==> src/rtl/score_counter.sv <==
// score_counter: game-round FSM (idle -> play -> over) with a saturating
// two-digit BCD hit counter and a BCD countdown timer driven by a 1 Hz tick.
// The score holds after the round ends so a downstream record stage can
// capture it.
// Optional feature macro: MISS_PENALTY_EN (a miss in PLAY subtracts one
// point, floored at 00). When undefined the miss port is present but unused.
module score_counter #(
    parameter int GAME_SECONDS = 30
) (
    input  logic       clk,
    input  logic       rst_n,
    input  logic       tick_1hz,
    input  logic       start,
    input  logic       hit,
    input  logic       miss,
    output logic [3:0] q1,
    output logic [3:0] q0,
    output logic [3:0] t1,
    output logic [3:0] t0,
    output logic       playing,
    output logic       game_over
);

    localparam logic [3:0] LOAD_T1 = 4'(GAME_SECONDS / 10);
    localparam logic [3:0] LOAD_T0 = 4'(GAME_SECONDS % 10);

    typedef enum logic [1:0] {
        ST_IDLE = 2'd0,
        ST_PLAY = 2'd1,
        ST_OVER = 2'd2
    } state_t;

    state_t     state_r;
    logic [7:0] score_r;
    logic [7:0] timer_r;
    logic       playing_r;
    logic       game_over_r;

    logic [7:0] score_nxt_s;
    logic [7:0] timer_dec_s;
    logic       last_tick_s;

    // Two-digit BCD increment that sticks at 99.
    function automatic logic [7:0] bcd_inc_sat(input logic [7:0] v);
        logic [7:0] r;
        if (v == 8'h99) begin
            r = v;
        end else if (v[3:0] == 4'd9) begin
            r = {v[7:4] + 4'd1, 4'd0};
        end else begin
            r = {v[7:4], v[3:0] + 4'd1};
        end
        return r;
    endfunction

    // Two-digit BCD decrement that sticks at 00.
    function automatic logic [7:0] bcd_dec_floor(input logic [7:0] v);
        logic [7:0] r;
        if (v == 8'h00) begin
            r = v;
        end else if (v[3:0] == 4'd0) begin
            r = {v[7:4] - 4'd1, 4'd9};
        end else begin
            r = {v[7:4], v[3:0] - 4'd1};
        end
        return r;
    endfunction

`ifndef MISS_PENALTY_EN
    logic unused_miss_s;
    assign unused_miss_s = miss;
`endif

    // Next score and timer values as they would be taken while in PLAY.
    always_comb begin
        score_nxt_s = score_r;
`ifdef MISS_PENALTY_EN
        if (hit && !miss) begin
            score_nxt_s = bcd_inc_sat(score_r);
        end else if (miss && !hit) begin
            score_nxt_s = bcd_dec_floor(score_r);
        end else begin
            score_nxt_s = score_r;
        end
`else
        if (hit) begin
            score_nxt_s = bcd_inc_sat(score_r);
        end else begin
            score_nxt_s = score_r;
        end
`endif
        timer_dec_s = bcd_dec_floor(timer_r);
        last_tick_s = tick_1hz && (timer_r == 8'h01);
    end

    // Round FSM with registered score, timer and status flags.
    always_ff @(posedge clk or negedge rst_n) begin
        if (!rst_n) begin
            state_r     <= ST_IDLE;
            score_r     <= 8'h00;
            timer_r     <= {LOAD_T1, LOAD_T0};
            playing_r   <= 1'b0;
            game_over_r <= 1'b0;
        end else begin
            case (state_r)
                ST_IDLE, ST_OVER: begin
                    if (start) begin
                        state_r     <= ST_PLAY;
                        score_r     <= 8'h00;
                        timer_r     <= {LOAD_T1, LOAD_T0};
                        playing_r   <= 1'b1;
                        game_over_r <= 1'b0;
                    end
                end
                ST_PLAY: begin
                    score_r <= score_nxt_s;
                    if (tick_1hz) begin
                        timer_r <= timer_dec_s;
                    end
                    if (last_tick_s) begin
                        state_r     <= ST_OVER;
                        playing_r   <= 1'b0;
                        game_over_r <= 1'b1;
                    end
                end
                default: begin
                    state_r     <= ST_IDLE;
                    score_r     <= 8'h00;
                    timer_r     <= {LOAD_T1, LOAD_T0};
                    playing_r   <= 1'b0;
                    game_over_r <= 1'b0;
                end
            endcase
        end
    end

    assign q1        = score_r[7:4];
    assign q0        = score_r[3:0];
    assign t1        = timer_r[7:4];
    assign t0        = timer_r[3:0];
    assign playing   = playing_r;
    assign game_over = game_over_r;

endmodule

==> config.mk <==
export PLATFORM = ihp-sg13g2
export DESIGN_NAME = score_counter
export DESIGN_NICKNAME = d
export VERILOG_FILES = /design/src/rtl/score_counter.sv
export SDC_FILE = /design/constraint.sdc
export NUM_CORES = 1
export LEC_CHECK = 0
export ABC_AREA = 1
export BUFFER_PORTS_ARGS = -buffer_cell sg13g2_buf_2
export CORE_UTILIZATION = 36
export CTS_BUF_LIST = sg13g2_buf_8
export CTS_CLUSTER_DIAMETER = 60
export CTS_CLUSTER_SIZE = 8
export DETAILED_ROUTE_END_ITERATION = 12
export PLACE_DENSITY_LB_ADDON = 0.1
export SLEW_MARGIN = 30
export SYNTH_ARGS = -nofsm -noshare
export SYNTH_HDL_FRONTEND = slang
export SYNTH_SLANG_ARGS = --single-unit
==> constraint.sdc <==
create_clock -name clk -period 1 [get_ports clk]
set_input_delay 0.2 -clock clk [delete_from_list [all_inputs] [get_ports clk]]
set_output_delay 0.2 -clock clk [all_outputs]
set_load 0.02 [all_outputs]
# Word level (Yosys, flattened, before mapping)
# Index checks and enable logic that the tools add are counted.
# op_classes
addsub,4
eq_ne,13
mux,19
n_reduce_logical,10
# op_table
operator,n
8-bit two-way mux,8
8-bit case mux with 2 select lines,2
2-bit inequality test (second input constant),8
4-bit by 1-bit adder with 4-bit output (second input constant),2
8-bit by 1-bit equality test with 1-bit output (second input constant),1
8-bit equality test (second input constant),1
8-bit zero test,1
4-bit AND reduction,2
4-bit by 1-bit subtractor with 4-bit output (second input constant),2
3-bit AND reduction,2
4-bit equality test (second input constant),1
4-bit zero test,1
1-bit two-way mux,4
2-bit two-way mux,2
1-bit case mux with 2 select lines,2
2-bit case mux with 2 select lines,1
2-bit by 1-bit equality test with 1-bit output (second input constant),1
2-bit equality test (second input constant),1
2-bit zero test,1
2-bit AND reduction,1
2-bit OR reduction,1
1-bit logical AND,1
# word_totals
ff_bits,20
inputBits,6
out_inout_bits,18
word_cells,53

# Logic depth before layout (Yosys ltp)
# logic_depth
ltp_word,5
mapped_depth,8
mapped_depth_nobuf,8

# Worst setup path after synthesis
# OpenSTA, ideal clock, no wires.
# synth_path
path_kind,register to register
from,register state_r[0]
to,register timer_r[7]
t_arrival_ps,777
slack_ps,103
stages_incl_launch_ff,6
n_path_buf,0
path_cell_list,dfrbpq_1 > nor2_1 > a21oi_2 > nand3_1 > nand2_1 > nand2_1
# synth_between
elab_chain_len,4
word_cells_on_any_way,10
cone_classes,6 x eq/ne; 1 x mux; 3 x reduce/logical
# synth_lines
element,line_no,rtl
start: declaration,33,state_t state_r;
start signal: assignment,99,state_r <= ST_IDLE;
start signal: assignment,108,state_r <= ST_PLAY;
start signal: assignment,121,state_r <= ST_OVER;
2-bit equality test or 2-bit zero test (tied branches),105,case (state_r)
2-bit OR reduction,105,
2-bit inequality test (no source line),n/a,
4-bit AND reduction (no source line),n/a,
end signal: assignment,101,"timer_r <= {LOAD_T1, LOAD_T0};"
end signal: assignment,110,"timer_r <= {LOAD_T1, LOAD_T0};"
end signal: assignment,118,timer_r <= timer_dec_s;
end: declaration,35,logic [7:0] timer_r;
# Several ways; a longest one is shown, not always the timed one.
# A chain may end at the register's enable or synchronous reset.

# Final worst setup path
# layout_path
from,register state_r[0]
to,register score_r[6]
# layout_between
elab_chain_len,4
word_cells_on_any_way,10
cone_classes,6 x eq/ne; 1 x mux; 3 x reduce/logical
# layout_lines
element,line_no,rtl
2-bit equality test or 2-bit zero test (tied branches),105,
2-bit OR reduction,105,
2-bit inequality test (no source line),n/a,
4-bit AND reduction (no source line),n/a,
end signal: assignment,116,score_r <= score_nxt_s;
end: declaration,34,logic [7:0] score_r;
# Several ways; a longest one is shown, not always the timed one.

==> results.ini <==
[placement]
placed_area_mm2 = 0.00225
place.gp.congestion = 0.473
dp_slack_ps = 25.5
hpwl_um = 2700
portBuffers = 22

[floorplanning]
die_area_mm2 = 0.0118
core_area_mm2 = 0.00527
tapCellCount = 0
start_util_pct = 37.1
num_rows = 19
io_pins = 24
die_y_um = 109
die-width_um = 109

[drt]
wl_metal3_um = 1630
antenna_left = 0
drt_iter0_drc = 33
num_vias = 981
routed-wl-metal4_um = 14
via_per_inst = 5.11
metal2Wirelength_um = 1720
dr.pass1.iters = 2
wl_per_cell_um = 17.5
routed_wl_um = 3360
drc_errors = 0

[global_routing]
grt.total_usage_pct = 4.10
grt_pass1_wl_um = 5410
overflow = 0
antenna_found_initial = 0
grt_pass1_vias = 988
grt_max_degree = 9

[clock_tree]
clkLatencyLatePin_ps = 140
numCtsBuffers = 5
htree_levels = 2
clock_tree.root_cell = buf_8
cts_tree = done
cts_sinks = 18
holdBufCountCts = 0
clockBufferDepth = 2
path_clk_slew_ps = 30

[setup_path]
cp_data_arrival_time_ps = 970
cpLargestDelayFamily = simple AND/OR/NAND/NOR gates
slowest_stage = dfrbpq_2
slowest_delay_ps = 200
critPathBufInv = 3
end_kind = flip-flop
critPathLaunchType = flip-flop
path_class = flip-flop to flip-flop
required_ps = 1020
worstPathCellList = inv_4, nor2_2, buf_2, nand3_1, nand3_1, buf_4, nand2_1, nand2_1
cp_max_fo = 5

[sta]
slew_violations = 0
tightest_slew_ps = 225
finClkSkew_ps = 2.48
fin_crit_ps = 951
finalSetupViolations = 0
slew_headroom_pct = 91.0
setup_ws_ps = 49.5
fmax_mhz = 1050
drv_fanout = 0
hold_viol_final = 0
finalCritPeriodShare_pct = 95.1
rsz0062_at_grt = true

[finish]
drive_gt1_share_pct = 27.1
stdcell_area_mm2 = 0.00245
fin_nets = 198
insertedDiodeCount = 0
area_growth_pct = 24.9

[logic_synthesis]
synth.most_common_cell = nand2_1
synth_area_per_cell_um2 = 13.6
synth_flop_cell = dfrbpq_1
synthTopCellsByCount = nand2_1, inv_1, dfrbpq_1, nor2_1
synthCells = 144
seq_area_frac_synth_pct = 45.0
synth_area_leaders = dfrbpq_1, nand2_1, inv_1
synth_top_area_cell = dfrbpq_1
yosys.area.top_type_share_pct = 45.0
ys_ff_latch = 18
syn-cell-area_mm2 = 0.00196
yosysUniqueCellTypes = 20
synth_warnings = 1
syn-num-nets = 150

[power_and_ir_drop]
powerDensity_mw_per_mm2 = 1230
ir_drop_mv = 12.6
p_sw_share_pct = 31.5
clkPwrFrac_pct = 19.0
p_seq_share_pct = 44.3
p_leak_nw = 188
p_int_w = 0.00206
p_switching_w = 0.000949
power_frac_comb_pct = 36.6

[job]
maxCapViolCount = 0

[outcome]
status = finished clean

[hold_path]
hold_class = input pin to async pin

## kinds of logic (layout without fill, tap and decap cells)
family / after synthesis / in the layout / synth area share (%)
DFF: 18 / 18 / 45.0
xor gates and xnor gates: 7 / 7 / 5.19
and+or+nand+nor: 83 / 83 / 35.0
buffers and inverters: 21 / 69 / 7.04
AOI/OAI and AO/OA: 15 / 15 / 7.69
## repair_timing
| action | CTS | global route |
|---|---|---|
| gates resized for setup | 0 | 6 |
| endpoints found under the setup margin | 0 | 17 |
| setup buffers | 0 | 5 |
## stage by stage
stage,total power [W],utilization (%),setup TNS (ps),hold slack [ps],cells
after floorplan,0.00205,-,0,295,144
after global placement,0.00237,42.6,0,301,180
after detailed placement,0.00238,42.6,0,303,180
after CTS,0.00296,45.1,0,249,187
after global routing,0.00321,46.4,-92.8,249,192
final,0.00301,46.4,0,249,192
## placed cells by master (no fill, tap or decap)
master     n
nand2_1   40
buf_2     25
inv_1     20
dfrbpq_1  17
buf_1     15
nor2_1    11
nand3_1    9
o21ai_1    9
nor2_2     7
nand2_2    7
buf_8      5
nand4_1    4
xor2_1     4
a21oi_1    3
xnor2_1    3
a21oi_2    2
nand2b_1   2
buf_4      2
inv_4      1
inv_2      1
nor3_2     1
a21o_1     1
and2_1     1
nor2b_1    1
dfrbpq_2   1
## final timing paths
| kind | start | end | slack (ps) | depth (start not counted) |
|---|---|---|---|---|
| worst min-delay path | rst_n | score_r[6] | 250 | 1 |
| worst max-delay path | state_r[0] | score_r[6] | 50 | 8 |
| max in group asynchronous | rst_n | score_r[2] | 550 | 2 |
| min in group clk | score_r[6] | score_r[6] | 310 | 2 |
| worst min register to register | score_r[6] | score_r[6] | 310 | 2 |
| worst max register to register | state_r[0] | score_r[6] | 50 | 8 |
## sequential cells by signal, summed over array words and instances (netlist names)
signal	flops
timer_r	8
score_r	8
state_r	2
## worst register-to-register path: cells and delay by family, from the launching register on
kind / cells / stage delay, ps
buf+inv: 3 / 260
flops: 1 / 200
simple gates: 5 / 380
## layer usage
| metal | track usage [%] | vias to the layer above | share of wire (%) |
|---|---|---|---|
| Metal1 | - | 559 | - |
| Metal2 | 9.18 | 418 | 51 |
| Metal3 | 7.40 | 4 | 48 |
| Metal4 | 0 | 0 | 0.42 |
| Metal5 | 0 | - | 0 |
## final cells by class
| cell class | count | area [um^2] |
|---|---|---|
| clock buffer | 5 | 118 |
| multi-input combinational | 105 | 953 |
| timing repair buffer | 42 | 365 |
| clock inverter | 2 | 10.9 |
| inverter | 20 | 116 |
| fill | 330 | 2830 |
| sequential | 18 | 884 |
## power by group through the flow
stage	clock, W	sequential [W]	combinational [W]
after global placement	0	0.00134	0.00103
final	0.000574	0.00134	0.00110
after floorplan	0	0.00144	0.000613
after CTS	0.000585	0.00134	0.00104
after detailed placement	0	0.00134	0.00103
after global routing	0.000620	0.00135	0.00124
No activity file was read; power rests on OpenSTA's default activity.
